### src/rtl/core_pkg.sv
// Shared types and constants for the dual-issue ID->EX hazard control.
package core_pkg;

    // Controller states: normal issue, counting load-use bubbles, second half of a split pair.
    typedef enum logic [1:0] {
        ISSUE    = 2'd0,
        LU_STALL = 2'd1,
        SPLIT    = 2'd2
    } state_t;

    localparam int REG_IDX_W = 5;
    localparam logic [REG_IDX_W-1:0] ZERO_REG = '0;

endpackage

### src/rtl/hazard_cmp.sv
// Matches one source operand against one in-flight destination.
// Register 0 is hard-wired, so it never produces a hit.
module hazard_cmp
    import core_pkg::*;
(
    input  logic                 src_vld,
    input  logic                 src_use,
    input  logic [REG_IDX_W-1:0] src_idx,
    input  logic                 dst_en,
    input  logic [REG_IDX_W-1:0] dst_idx,
    output logic                 hit
);

    assign hit = src_vld && src_use && dst_en &&
                 (dst_idx != ZERO_REG) && (src_idx == dst_idx);

endmodule

### src/rtl/dual_issue_hazard_ctrl.sv
// Issue/hazard controller for the two-slot ID->EX boundary.
// Decides per slot whether to latch or bubble, holds IF/ID on stalls,
// and reports HasStalled and a saturating stall-cycle count.
module dual_issue_hazard_ctrl
    import core_pkg::*;
#(
    parameter int LU_BUBBLES = 1,
    parameter int CNT_W      = 16
) (
    input  logic                 clk,
    input  logic                 rst,
    input  logic                 flush,
    input  logic                 vld0,
    input  logic                 vld1,
    input  logic [REG_IDX_W-1:0] rs0,
    input  logic [REG_IDX_W-1:0] rt0,
    input  logic [REG_IDX_W-1:0] rs1,
    input  logic [REG_IDX_W-1:0] rt1,
    input  logic                 use_rs0,
    input  logic                 use_rt0,
    input  logic                 use_rs1,
    input  logic                 use_rt1,
    input  logic [REG_IDX_W-1:0] wr0,
    input  logic [REG_IDX_W-1:0] wr1,
    input  logic                 we0,
    input  logic                 we1,
    input  logic                 mrd0,
    input  logic                 mrd1,
    input  logic                 mwr0,
    input  logic                 mwr1,
    input  logic                 ex_mrd0,
    input  logic                 ex_mrd1,
    input  logic [REG_IDX_W-1:0] ex_wr0,
    input  logic [REG_IDX_W-1:0] ex_wr1,
    output logic                 issue0,
    output logic                 issue1,
    output logic                 hold_ifid,
    output logic                 has_stalled0,
    output logic                 has_stalled1,
    output logic [CNT_W-1:0]     stall_cnt
);

    localparam logic [1:0] BUB_INIT = 2'(LU_BUBBLES - 1);

    state_t     state, state_nx;
    logic [1:0] bub_cnt, bub_cnt_nx;
    logic       sticky0, sticky1;

    // Source operands flattened: 0=rs0, 1=rt0, 2=rs1, 3=rt1.
    logic [3:0]                src_vld, src_use;
    logic [3:0][REG_IDX_W-1:0] src_idx;
    logic [1:0]                ex_mrd;
    logic [1:0][REG_IDX_W-1:0] ex_wr;
    logic [7:0]                lu_hit;
    logic [1:0]                raw_hit;
    logic                      lu0, lu1, waw, mem_conf, pair;

    assign src_vld = {vld1, vld1, vld0, vld0};
    assign src_use = {use_rt1, use_rs1, use_rt0, use_rs0};
    assign src_idx = {rt1, rs1, rt0, rs0};
    assign ex_mrd  = {ex_mrd1, ex_mrd0};
    assign ex_wr   = {ex_wr1, ex_wr0};

    // Load-use: every ID source against every EX-slot load destination.
    for (genvar e = 0; e < 2; e++) begin : g_lu_ex
        for (genvar s = 0; s < 4; s++) begin : g_lu_src
            hazard_cmp u_lu (
                .src_vld (src_vld[s]),
                .src_use (src_use[s]),
                .src_idx (src_idx[s]),
                .dst_en  (ex_mrd[e]),
                .dst_idx (ex_wr[e]),
                .hit     (lu_hit[e*4+s])
            );
        end
    end

    // Intra-pair RAW: slot1 sources against slot0's destination.
    for (genvar s = 0; s < 2; s++) begin : g_raw
        hazard_cmp u_raw (
            .src_vld (vld1),
            .src_use (src_use[2+s]),
            .src_idx (src_idx[2+s]),
            .dst_en  (we0 && vld0),
            .dst_idx (wr0),
            .hit     (raw_hit[s])
        );
    end

    assign lu0      = lu_hit[0] | lu_hit[1] | lu_hit[4] | lu_hit[5];
    assign lu1      = lu_hit[2] | lu_hit[3] | lu_hit[6] | lu_hit[7];
    assign waw      = we0 && we1 && (wr0 == wr1) && (wr0 != ZERO_REG);
    assign mem_conf = (mrd0 || mwr0) && (mrd1 || mwr1);
    assign pair     = vld0 && vld1 && ((|raw_hit) || waw || mem_conf);

    // Next-state and issue decision; reset forces all decision outputs low.
    always_comb begin
        state_nx   = state;
        bub_cnt_nx = bub_cnt;
        issue0     = 1'b0;
        issue1     = 1'b0;
        hold_ifid  = 1'b0;
        case (state)
            ISSUE: begin
                if (flush) begin
                    bub_cnt_nx = 2'd0;
                end else if (lu0 || lu1) begin
                    hold_ifid  = 1'b1;
                    bub_cnt_nx = BUB_INIT;
                    if (BUB_INIT != 2'd0) state_nx = LU_STALL;
                end else if (pair) begin
                    issue0    = 1'b1;
                    hold_ifid = 1'b1;
                    state_nx  = SPLIT;
                end else begin
                    issue0 = vld0;
                    issue1 = vld1;
                end
            end
            LU_STALL: begin
                if (flush) begin
                    bub_cnt_nx = 2'd0;
                    state_nx   = ISSUE;
                end else begin
                    hold_ifid  = 1'b1;
                    bub_cnt_nx = (bub_cnt == 2'd0) ? 2'd0 : bub_cnt - 2'd1;
                    if (bub_cnt <= 2'd1) state_nx = ISSUE;
                end
            end
            SPLIT: begin
                if (flush) begin
                    state_nx = ISSUE;
                end else if (lu1) begin
                    hold_ifid = 1'b1;
                end else begin
                    issue1   = vld1;
                    state_nx = ISSUE;
                end
            end
            default: begin
                state_nx   = ISSUE;
                bub_cnt_nx = 2'd0;
            end
        endcase
        if (rst) begin
            issue0    = 1'b0;
            issue1    = 1'b0;
            hold_ifid = 1'b0;
        end
    end

    assign has_stalled0 = issue0 && sticky0;
    assign has_stalled1 = issue1 && sticky1;

    // State register and load-use bubble counter.
    always_ff @(posedge clk) begin
        if (rst) begin
            state   <= ISSUE;
            bub_cnt <= 2'd0;
        end else begin
            state   <= state_nx;
            bub_cnt <= bub_cnt_nx;
        end
    end

    // Sticky "was held" flags per slot; slot0 in SPLIT is already gone, so its flag is cleared.
    always_ff @(posedge clk) begin
        if (rst) begin
            sticky0 <= 1'b0;
            sticky1 <= 1'b0;
        end else begin
            if (flush || issue0 || state == SPLIT) sticky0 <= 1'b0;
            else if (hold_ifid && vld0)           sticky0 <= 1'b1;
            if (flush || issue1)                   sticky1 <= 1'b0;
            else if (hold_ifid && vld1)           sticky1 <= 1'b1;
        end
    end

    // Saturating count of IF/ID hold cycles; flush does not clear it.
    always_ff @(posedge clk) begin
        if (rst) begin
            stall_cnt <= '0;
        end else if (hold_ifid && (stall_cnt != {CNT_W{1'b1}})) begin
            stall_cnt <= stall_cnt + 1'b1;
        end
    end

endmodule
### config.mk
export PLATFORM = ihp-sg13g2
export DESIGN_NAME = dual_issue_hazard_ctrl
export DESIGN_NICKNAME = d
export VERILOG_FILES = /design/src/rtl/core_pkg.sv /design/src/rtl/hazard_cmp.sv /design/src/rtl/dual_issue_hazard_ctrl.sv
export SDC_FILE = /design/constraint.sdc
export NUM_CORES = 1
export LEC_CHECK = 0
export ABC_AREA = 1
export BUFFER_PORTS_ARGS = -buffer_cell sg13g2_buf_2
export CORE_MARGIN = 20
export CORE_UTILIZATION = 48
export CTS_CLUSTER_SIZE = 5
export DETAILED_ROUTE_END_ITERATION = 8
export GPL_ROUTABILITY_DRIVEN = 0
export HOLD_SLACK_MARGIN = 0.02
export PLACE_DENSITY_LB_ADDON = 0.15
export SYNTH_ARGS = -nofsm -noshare
export SYNTH_HDL_FRONTEND = slang
export SYNTH_SLANG_ARGS = --single-unit
export TNS_END_PERCENT = 1
### constraint.sdc
create_clock -name clk -period 1.6 [get_ports clk]
set_clock_uncertainty 0.05 [all_clocks]
set_input_delay 0.32 -clock clk [delete_from_list [all_inputs] [get_ports clk]]
set_output_delay 0.32 -clock clk [all_outputs]
set_load 0.005 [all_outputs]
Yosys cells after proc, flatten, opt, wreduce, memory -nomap -nowiden
Cells that the tools add are included.

cells by class
  $add $sub $neg = 2
  $lt $le $gt $ge = 1
  equality and inequality tests = 20
  muxes and demuxes = 33
  bitwise operators = 7
  reduce and logical (&&, ||, !) cells = 64

operators by type and width
  cell                   count
  $eq 5x5->1             11
  $logic_and 1x1->1      46
  $mux 2                 11
  $mux 1                 18
  $add 16x1->16 const B  1
  $ne 16x16->1 const B   1
  $reduce_bool 5->1      3
  $pmux 2 s3             2
  $ne 3x3->1 const B     3
  $logic_or 1x1->1       8
  $ne 2x2->1 const B     3
  $or 1x1->1             6
  $reduce_or 2->1        3
  $reduce_and 5->1       1
  $logic_not 2->1        2
  $pmux 1 s3             1
  $eq 2x1->1 const B     1
  $eq 2x2->1 const B     1
  $le 2x1->1 const B     1
  $pmux 1 s2             1
  $reduce_and 2->1       1
  $sub 2x1->2 const B    1
  $not 1->1              1

storage, ports and cells
  register bits after elaboration = 22
  input port bits = 57
  output and inout port bits = 21
  word-level logic and storage cells = 132

Logic depth before layout (Yosys ltp)
Gate-level depths: netlist of the first run.

  depth after elaboration = 16
  mapped depth = 15
  gate-level depth less buffers = 15

Cells and area by module
A second synthesis of the first run with hierarchy kept.

unflattened totals
  cells, all modules = 454
  area total of the unflattened synthesis = 4,815.4 um2

modules (own cells, without submodules)
  module                  times used  cells each  area an instance (um2)  sequential area each (um2)
  hazard_cmp              10          26          246.8                   0.0
  dual_issue_hazard_ctrl  1           194         2,347.8                 930.8

Worst setup path before layout of the first run
No wires, ideal clock.

  kind = register to register
  start point = register stall_cnt[0]
  end point = register stall_cnt[9]
  library setup time = 0.118 ns
  arrival time = 1.382 ns
  data required time = 1.432 ns
  setup slack = 0.050 ns
  cell stages (with the launch flop) = 13
  path buffers = 2
  period minus slack after synthesis = 1.550 ns
  cell sequence = dfrbpq_1 > nand2_2 > nor3_2 > nand4_1 > nor3_2 > nand3_1 > nor3_2 > nand3_1 > buf_4 > buf_8 > nand3_1 > nand2_2 > nor2_2

on the way
  word-level cells in the longest chain between the ends = 2
  elaborated cells between the ends (all ways) = 3
  classes of those cells = add/sub (1); eq/ne (1); reduce/logical (1)

ends and longest elaborated chain
  item                                                   RTL line                       text
  start: declaration                                     dual_issue_hazard_ctrl.sv:40   output logic [CNT_W-1:0] stall_cnt
  start signal: assignment                               dual_issue_hazard_ctrl.sv:184  stall_cnt <= stall_cnt + 1'b1;
  branches (longest 2 deep; another with $add 16x1->16)  --

Several ways; the timed one is not identified.
A chain may end at the register's enable or synchronous reset.

Worst setup path in the final report of the first run
  start point = input ex_wr1[0]
  end point = output has_stalled1

on the way
  word-level cells in the longest chain between the ends = 11
  elaborated cells between the ends (all ways) = 25
  classes of those cells = eq/ne (4); mux (6); bitwise (4); reduce/logical (11)

ends and longest elaborated chain
  item                                         RTL line                                                    text
  start: declaration                           dual_issue_hazard_ctrl.sv:34                                input logic [REG_IDX_W-1:0] ex_wr1,
  $reduce_bool 5->1                            hazard_cmp.sv:15                                            (dst_idx != ZERO_REG) && (src_idx == dst_idx);
  $logic_and 1x1->1                            hazard_cmp.sv:14                                            assign hit = src_vld && src_use && dst_en &&
  $logic_and 1x1->1                            hazard_cmp.sv:15
  $or 1x1->1 (on tied branches) (2 in series)  dual_issue_hazard_ctrl.sv:90, dual_issue_hazard_ctrl.sv:91
  $logic_or 1x1->1                             dual_issue_hazard_ctrl.sv:107                               end else if (lu0 || lu1) begin
  $mux 1                                       dual_issue_hazard_ctrl.sv:107
  $mux 1                                       dual_issue_hazard_ctrl.sv:105                               if (flush) begin
  $pmux 1 s2 (*)                               dual_issue_hazard_ctrl.sv:103                               case (state)
  $mux 1 (*)                                   dual_issue_hazard_ctrl.sv:145                               if (rst) begin
  $logic_and 1x1->1 (*)                        dual_issue_hazard_ctrl.sv:153                               assign has_stalled1 = issue1 && sticky1;
  end: declaration                             dual_issue_hazard_ctrl.sv:39                                output logic has_stalled1,

Mark *: on every way between the ends. The rest lies on a longest branch, timed or not.

==> results_dict.tcl, run 1 <==
set metrics [dict create \
    clockRootBuffer "buf_4" \
    num_rows 22 \
    vias 2230 \
    drive_above_1_share_pct 33.3 \
    insertion_delay_ns 0.19 \
    cts_sinks 19 \
    cts_buffers 5 \
    portBuffers 77 \
    syn_inst 316 \
    syn_area_um2 3630 \
    dp_hpwl_mm 7.59 \
    grt_pass1_vias 2306 \
    n_tap_cell 0 \
    path_clk_slew_ns 0.04 \
    fin_ws_ns -0.0668 \
    yosysTopAreaCell "dfrbpq_1" \
    setup-tns-final_ns -0.179 \
    grt_antenna_before_repair 0 \
    rrSetupSlack_ns 0.06 \
    ys.flop_type "dfrbpq_1" \
    synth_compound_area_share_pct 8.25 \
    violations "setup timing" \
    yosysSeqAreaShare_pct 25.7 \
    drv_slew 0 \
    cts.path.max_buffers 2 \
    drt-pass1-iter-count 4 \
    die_width_um 127 \
    status "finished with violations" \
    finalCriticalPeriod_ns 1.67 \
    wl_metal4_um 242 \
    critPathRequiredTime_ns 1.23 \
    ios 78 \
    drt-wirelength-per-cell_um 20.8 \
    placed_cell_area_um2 4670 \
    drv_fanout 0 \
    synth_area_leaders "dfrbpq_1 26%, nand2_1 14%, xor2_1 12%" \
    drtAntennaViolNets 0 \
    drc_errors 0 \
    holdCritPathClass "reg -> reg" \
    path_class "in -> out" \
    synth_comb_area_leader "simple AND/OR/NAND/NOR gates" \
    slew_headroom_pct 93.7 \
    fin_crit_sh_pct 104 \
    drt-initial-drc-count 100 \
    setup-violations-final 4 \
    viasPerCell 4.96 \
    core_area_um2 7190 \
    crit_path_end_kind "output pin" \
    final_nets 508 \
    p_per_area_nw_per_um2 228 \
    hold_slack_ns 0.255 \
    hold_viol_final 0 \
    grt_util_all_layers_pct 8.07 \
    dp_slack_ns -0.167 \
    ys_types 24 \
    synth_commonest_cells "69 x nand2_1, 48 x nor2_1, 31 x inv_1, 31 x xor2_1, 25 x nand3_1" \
    tightest_slew_ns 0.157 \
    wl_metal2_mm 5.33 \
    ys_ff_latch 19 \
    fmax_ghz 0.600 \
    stdcell_area_um2 5050 \
    fin_cells 450 \
    grt_pass1_wl_mm 14.5 \
    holdBufCountCts 0 \
    rsz0062_at_grt "true" \
    cp.arrival_ns 1.30 \
    area_growth_pct 39.3 \
    synth_top_area_share_pct 25.7 \
    die_height_um 127 \
    startpoint_type "input port" \
    n_antenna_cell 0 \
    drt_wl_total_mm 9.36 \
    cp_max_fo 6 \
    synth-simple-area-share_pct 40.9 \
    yosysWarnings 1 \
    syn_area_per_cell_um2 11.5 \
    grt-ovfl-total 0 \
    synth_mux_area_share_pct 0 \
    dr_wl_metal3_mm 3.79 \
    grt_max_degree 9 \
    initial_core_util_pct 50.5 \
    cellLeakagePower_uw 0.157 \
    cts_tree "done" \
    cts_max_level 2 \
    maxCapViolations 0 \
    dp_cells 440 \
    max-vdd-ir-drop_mv 2.09 \
    fp.dieArea_um2 16100 \
    synth_most_common_cell "nand2_1" \
    synthXorXnorAreaFrac_pct 18.0 \
    routed.top_layer "Metal4" \
]
-- layout make-up --
type / instances / area, um2
clock buffer: 5 / 72.6
timing repair buffer: 114 / 1120
fill: 403 / 2130
sequential: 19 / 934
clock inverter: 1 / 5.44
tie: 19 / 138
inverter: 33 / 205
multi-input combinational: 259 / 2570
-- kinds of logic (layout without fill, tap and decap cells) --
logic type             count (synthesis)  count (layout)
AO/OA/AOI/OAI                         33              33
XOR/XNOR                              45              45
buffers and inverters                 37             153
flip-flops                            19              19
other                                  1              19
AND/OR/NAND/NOR                      181             181
-- final timing paths --
path | start | endpoint | depth (start not counted)
setup reg to reg | stall_cnt[1] | stall_cnt[4] | 12
setup / recovery | ex_wr1[0] | has_stalled1 | 13
hold reg to reg | stall_cnt[3] | stall_cnt[3] | 2
hold / removal | stall_cnt[3] | stall_cnt[3] | 2
-- what timing repair did --
| action | CTS | global route |
|---|---|---|
| pin swaps | 14 | 13 |
| gates resized for setup | 31 | 28 |
| endpoints found under the setup margin | 19 | 22 |
| setup buffers | 4 | 1 |
-- layer usage --
| layer | vias up | GRT usage (%) |
|---|---|---|
| Metal1 | 1259 | - |
| Metal3 | 47 | 11.8 |
| Metal5 | - | 0 |
| Metal4 | 0 | 0.0890 |
| Metal2 | 924 | 21.6 |
-- per-stage QoR --
stage               power [uW]  util [%]
global placement           893      65.0
CTS                       1140      68.7
detailed placement         898      65.0
finish                    1150      70.3
global route              1200      70.3
floorplan                  780         -
-- power by group --
part / total, uW / switching, uW / internal (uW)
Sequential: 653 / 3.39 / 650
Clock: 225 / 109 / 117
Combinational: 273 / 142 / 131
-- layout by cell type (no fill, tap or decap) --
cell type,instances
nand2b_1,1
nand3_1,25
inv_4,3
o21ai_1,17
a21oi_1,15
xor2_1,31
nand4_1,1
inv_2,5
nor2_1,42
dfrbpq_2,2
buf_8,3
nor2b_2,1
dfrbpq_1,17
and2_1,4
nand2_1,45
buf_2,70
tiehi,19
xnor2_1,14
nor3_2,7
nor2_2,13
or2_1,1
nor4_1,1
nor2b_1,6
buf_4,16
nand2_2,28
buf_1,29
nor3_1,6
a21oi_2,1
inv_1,26
buf_16,1
-- critical path, cell delays in order --
cell and delay [ns]:
buf_4 0.10, xor2_1 0.15, nor2_1 0.06, nand3_1 0.06, nand2_2 0.06, nand2_2 0.04, nand2_2 0.06, nor2_2 0.11
nand2_2 0.09, nand2_2 0.04, nand2_2 0.05, nor2b_1 0.07, buf_2 0.09
-- registers in the layout (all words and copies together), names as in the netlist --
register	count
sticky0	1
stall_cnt	16
sticky1	1
state	1
No activity file was read; power rests on OpenSTA's default activity.
==> run 2, diff against run 1 <==
--- a/config.mk
+++ b/config.mk
@@ -14,6 +14,7 @@
 export GPL_ROUTABILITY_DRIVEN = 0
 export HOLD_SLACK_MARGIN = 0.02
 export PLACE_DENSITY_LB_ADDON = 0.15
+export SKIP_LAST_GASP = 1
 export SYNTH_ARGS = -nofsm -noshare
 export SYNTH_HDL_FRONTEND = slang
 export SYNTH_SLANG_ARGS = --single-unit
==> run 2 against run 1 <==
  * The run still ends with setup timing unresolved
  * Count of clock-buffer cells in the layout stayed put
  * Non-clock buffer count stayed put
  * Worst setup slack better by 0.0066 ns
  * Via count is 1.6% lower
  * Final cell count stayed put
  * Critical path depth stayed put
  * Combinational power is 5% lower
  * Wire length is 4.0% lower
  * Die area stayed put
  * Utilization is 1.8 points lower
  * Critical path type unchanged
  * Largest cell class unchanged
  * Largest power group unchanged
==> results_dict.tcl, run 2 (same netlist as run 1, synthesis figures left out) <==
set metrics [dict create \
    path_clk_slew_ns 0.04 \
    cp_slowest_cell "o21ai_1" \
    cellLeakagePower_uw 0.161 \
    regMostFlops "stall_cnt" \
    final_cell_mix "76 x buf_2, 54 x nand2_1, 44 x nor2_1, 31 x xor2_1, 28 x buf_1" \
    drv_fanout 0 \
    power_uw 1130 \
    fill_cells 414 \
    finalCriticalPeriod_ns 1.66 \
    holdBufCountCts 0 \
    fp.dieArea_um2 16100 \
    fin_crit_sh_pct 104 \
    violations "setup timing" \
    rrSetupSlack_ns 0.04 \
    drv_slew 0 \
    path_delay_family "simple AND/OR/NAND/NOR gates" \
    clockRootBuffer "buf_4" \
    slew_headroom_pct 93.7 \
    portBuffers 77 \
    layout_commonest_cell "buf_2" \
    ios 78 \
    drt-initial-drc-count 69 \
    cts.path.max_buffers 2 \
    rsz0062_at_grt "true" \
    finish.utilization_pct 68.5 \
    status "finished with violations" \
    final_nets 508 \
    area_growth_pct 35.8 \
    drtAntennaViolNets 0 \
    grt_pass1_wl_mm 14.2 \
    path_buf_inv 3 \
    tightest_slew_ns 0.158 \
    drt_wl_total_mm 8.98 \
    p_per_area_nw_per_um2 230 \
    vias 2195 \
    cts_sinks 19 \
    grt_pass1_vias 2295 \
    path_common_cell "nand2_1" \
    drt-pass1-iter-count 4 \
    cp.arrival_ns 1.29 \
    grt_util_all_layers_pct 7.88 \
    maxCapViolations 0 \
    dp_hpwl_mm 7.59 \
    num_rows 22 \
    worstPathCellList "buf_4 > inv_2 > o21ai_1 > nor3_2 > nand2_1 > nand2_1 > nand2_1 > nand2_2 > nor2_2 > nand2_2 > nor2b_2 > and2_1 > buf_2" \
    viasPerCell 4.88 \
    hold_viol_final 0 \
    drt-wirelength-per-cell_um 20.0 \
    cp_max_fo 6 \
    initial_core_util_pct 50.5 \
    n_antenna_cell 0 \
    n_tap_cell 0 \
    grt_max_degree 9 \
    startpoint_type "input port" \
    setup-violations-final 5 \
    fmax_ghz 0.602 \
    cts_tree "done" \
    max_stage_delay_ns 0.11 \
    max-vdd-ir-drop_mv 2.09 \
    drc_errors 0 \
    grt-ovfl-total 0 \
    critPathRequiredTime_ns 1.23 \
    largest_reg_flops 16 \
    crit_path_end_kind "output pin" \
    core_area_um2 7190 \
    path_class "in -> out" \
    holdCritPathClass "reg -> reg" \
    die_width_um 127 \
    drive_above_1_share_pct 30.4 \
    grt_antenna_before_repair 0 \
    die_height_um 127 \
    cts_buffers 5 \
    fin_ws_ns -0.0602 \
    insertion_delay_ns 0.19 \
    cts_max_level 2 \
]
run 2: power by group:
part           internal, uW  total, uW  switching [uW]
clock                   117        222             105
sequential              649        653            3.29
combinational           123        258             135
total                   889       1130             244
run 2: worst paths after layout:
kind | from | cells after the start | endpoint
setup / recovery | ex_wr0[2] | 13 | has_stalled0
hold / removal | stall_cnt[3] | 2 | stall_cnt[3]
setup reg to reg | stall_cnt[1] | 12 | stall_cnt[4]
hold reg to reg | stall_cnt[3] | 2 | stall_cnt[3]
run 2: through the flow:
| step | area (um2) | setup TNS, ns | setup WS, ns | std cells | hold WS (ns) |
|---|---|---|---|---|---|
| 2_1_floorplan | 3760 | 0 | 0.0501 | 334 | 0.210 |
| 3_3_place_gp | 4670 | -1.33 | -0.112 | 440 | 0.236 |
| 3_5_place_dp | 4670 | -1.93 | -0.167 | 440 | 0.244 |
| 4_1_cts | 4890 | -0.0779 | -0.0217 | 450 | 0.255 |
| 5_1_grt | 4920 | -2.22 | -0.151 | 450 | 0.255 |
| 6_report | 4920 | -0.252 | -0.0602 | 450 | 0.253 |
run 2: area by class of cell:
class                   count  area (um2)  area share, %
multi-input cells         259        2530           51.4
repair buffers            114        1050           21.3
flip-flops and latches     19         931           18.9
inverters                  33         201           4.09
tie cells                  19         138           2.80
clock buffers               5        72.6           1.47
clock inverters             1        5.44          0.111
run 2: worst register-to-register path: stages, from the launching register on:
cell	delay (ns)
dfrbpq_1	0.20
nand2_2	0.08
nor3_2	0.08
nand4_1	0.15
nor3_2	0.11
nand3_1	0.16
nor3_2	0.14
nand3_1	0.10
buf_4	0.11
buf_4	0.09
nand2_1	0.04
nand2_1	0.05
nor2_1	0.06
run 2: routing by layer:
metal	global-route usage [%]	routed length [um]	share of wire, %
Metal5	0	0	0
Metal4	0.0890	82	0.91
Metal3	11.8	3710	41
Metal2	20.8	5190	58
run 2: timing repair:
action | in CTS | in global routing
setup buffers | 4 | 0
cloned | 0 | 0
pin swaps | 13 | 5
setup endpoints to repair | 19 | 22
resized for setup | 27 | 9
==> run 3, diff against run 2 <==
--- a/config.mk
+++ b/config.mk
@@ -5,10 +5,9 @@
 export SDC_FILE = /design/constraint.sdc
 export NUM_CORES = 1
 export LEC_CHECK = 0
-export ABC_AREA = 1
 export BUFFER_PORTS_ARGS = -buffer_cell sg13g2_buf_2
 export CORE_MARGIN = 20
-export CORE_UTILIZATION = 48
+export CORE_UTILIZATION = 54
 export CTS_CLUSTER_SIZE = 5
 export DETAILED_ROUTE_END_ITERATION = 8
 export GPL_ROUTABILITY_DRIVEN = 0
==> constraint.sdc (replaced) <==
create_clock -name clk -period 1.9 [get_ports clk]
set_clock_uncertainty 0.05 [all_clocks]
set_input_delay 0.38 -clock clk [delete_from_list [all_inputs] [get_ports clk]]
set_output_delay 0.38 -clock clk [all_outputs]
set_load 0.005 [all_outputs]
==> run 3 against run 2 <==
  * The run now ends clean
  * Hold slack improved by 0.020 ns
  * Combinational power decreased by 11%
  * Utilization rose by 8.5 points
  * Non-clock buffer count is the same
  * Largest power group unchanged
  * Critical path type unchanged
  * Sequential power is 16% lower
  * Critical endpoint is now has_stalled1
  * Largest cell class unchanged
==> results_dict.tcl, run 3 <==
set metrics [dict create \
    status "finished clean" \
    drv_fanout 0 \
    power_uw 965 \
    ys_ff_latch 19 \
    setup-violations-final 0 \
    hold_viol_final 0 \
    drtAntennaViolNets 0 \
    fin_ws_ns 0.0215 \
    drv_slew 0 \
    fp.dieArea_um2 15500 \
    startpoint_type "input port" \
    grt_max_degree 9 \
    fin_cells 408 \
    tightest_slew_ns 0.215 \
    synth_commonest_cells "50 x xor2_1, 40 x nor2_1, 20 x o21ai_1" \
    dp_cells 398 \
    cts_max_level 2 \
    largest_reg_flops 16 \
    n_antenna_cell 0 \
    yosysSeqAreaShare_pct 24.1 \
    yosysTopAreaCell "dfrbpq_1" \
    holdCritPathClass "reg -> reg" \
    crit_path_end_kind "output pin" \
    drt-wirelength-per-cell_um 24.7 \
    stdcell_area_um2 5140 \
    grt_antenna_before_repair 0 \
    cts_tree "done" \
    slew_headroom_pct 91.4 \
    initial_core_util_pct 57.9 \
    core_area_um2 6670 \
    synth_area_leaders "dfrbpq_1 24%, xor2_1 19%, nor2_1 7.5%" \
    cp.arrival_ns 1.45 \
    cp_max_fo 3 \
    p_per_area_nw_per_um2 188 \
    drt-initial-drc-count 155 \
    ys_types 35 \
    final_nets 466 \
    viasPerCell 6.00 \
    num_rows 21 \
    synth_top_area_share_pct 24.1 \
    die_height_um 125 \
    dp_slack_ns -0.0621 \
    critPathRequiredTime_ns 1.47 \
    vias 2447 \
    syn_inst 280 \
    dp_hpwl_mm 7.79 \
    final_cell_mix "77 x buf_2, 50 x xor2_1, 37 x nor2_1, 29 x buf_1, 20 x o21ai_1" \
    syn_area_um2 3860 \
    multi_input_area_um2 2840 \
    finalCriticalPeriod_ns 1.88 \
    seq_area_um2 931 \
    clockRootBuffer "buf_4" \
    cts.path.max_buffers 2 \
    drt_wl_total_mm 10.1 \
    rsz0062_at_grt "true" \
    placed_cell_area_um2 4780 \
    grt_util_all_layers_pct 8.17 \
    yosysWarnings 1 \
    syn_area_per_cell_um2 13.8 \
    n_tap_cell 0 \
    area_growth_pct 33.1 \
    cellLeakagePower_uw 0.122 \
    fmax_ghz 0.532 \
    drive_above_1_share_pct 27.9 \
    ios 78 \
    synth_most_common_cell "xor2_1" \
    drt-pass1-iter-count 4 \
    portBuffers 77 \
    layout_commonest_cell "buf_2" \
    cts_buffers 5 \
    path_clk_slew_ns 0.05 \
    regMostFlops "stall_cnt" \
    die_width_um 125 \
    max-vdd-ir-drop_mv 1.60 \
    grt_pass1_wl_mm 14.6 \
    insertion_delay_ns 0.19 \
    grt_pass1_vias 2327 \
    cts_sinks 19 \
    finish.utilization_pct 77.0 \
    drc_errors 0 \
    grt-ovfl-total 0 \
    fill_cells 324 \
    fin_crit_sh_pct 98.9 \
    maxCapViolations 0 \
    path_class "in -> out" \
    ys.flop_type "dfrbpq_1" \
]
==> run 3: cell count changes after synthesis, sizes merged, moves of 9 or more <==
cell   change
nand4     +16
nand3     -21
nor4      +15
nor2      -14
mux2      +13
xnor2      -9
a22oi      +9
inv       -25
nand2     -63
xor2      +19
==> run 3: cell families (layout without fill, tap and decap cells) <==
| family | Yosys count | count (layout) | share of synthesized area (%) |
|---|---|---|---|
| xor+xnor | 55 | 55 | 20.7 |
| mux | 13 | 13 | 6.11 |
| buf+inv | 18 | 128 | 5.22 |
| compound gates | 44 | 44 | 11.2 |
| other cells | 1 | 19 | 0.188 |
| flops | 19 | 19 | 24.1 |
| simple gates | 130 | 130 | 32.5 |
==> run 3: repair_timing <==
action,in CTS,in global routing
hold buffers,0,0
setup buffers,1,3
resized for setup,3,25
gates cloned,0,0
pin swaps,2,23
setup endpoints to repair,5,5
==> run 3: path summary, 6_finish.rpt <==
path / slack, ns / to / depth (start not counted) / from
setup / recovery: 0.02 / has_stalled1 / 9 / ex_wr0[4]
hold / removal: 0.27 / sticky0 / 2 / sticky0
setup reg to reg: 0.18 / stall_cnt[1] / 8 / stall_cnt[6]
hold reg to reg: 0.27 / sticky0 / 2 / sticky0
==> run 3: per-layer routing <==
layer   vias up  wire, um  GRT usage [%]
Metal1     1257         -              -
Metal4        2       538         0.0602
Metal5        -         5              0
Metal3      105      4250           12.9
Metal2     1083      5300           20.7
==> run 3: cell type report <==
type                       count  share of cell area (%)
clock buffer                   5                    1.41
clock inverter                 1                   0.106
inverter                       8                   0.848
multi-input combinational    242                    55.2
sequential                    19                    18.1
tie                           19                    2.68
timing repair buffer         114                    21.6
==> run 3: through the flow <==
step / hold slack (ns) / TNS, ns
2_1_floorplan: 0.237 / 0
3_3_place_gp: 0.255 / -0.0430
3_5_place_dp: 0.257 / -0.272
4_1_cts: 0.271 / -0.0312
5_1_grt: 0.314 / -0.173
6_report: 0.273 / 0
==> run 3: critical path, cell delays in order <==
cell,delay (ns)
buf_16,0.06
buf_8,0.07
or4_1,0.20
o21ai_1,0.19
a21oi_2,0.09
nor3_2,0.12
o21ai_1,0.12
nor3_1,0.13
buf_2,0.10
==> run 3: power by group <==
group          internal (uW)  switching [uW]
sequential               544            1.76
combinational            111             119
clock                   98.2            90.9
total                    753             212
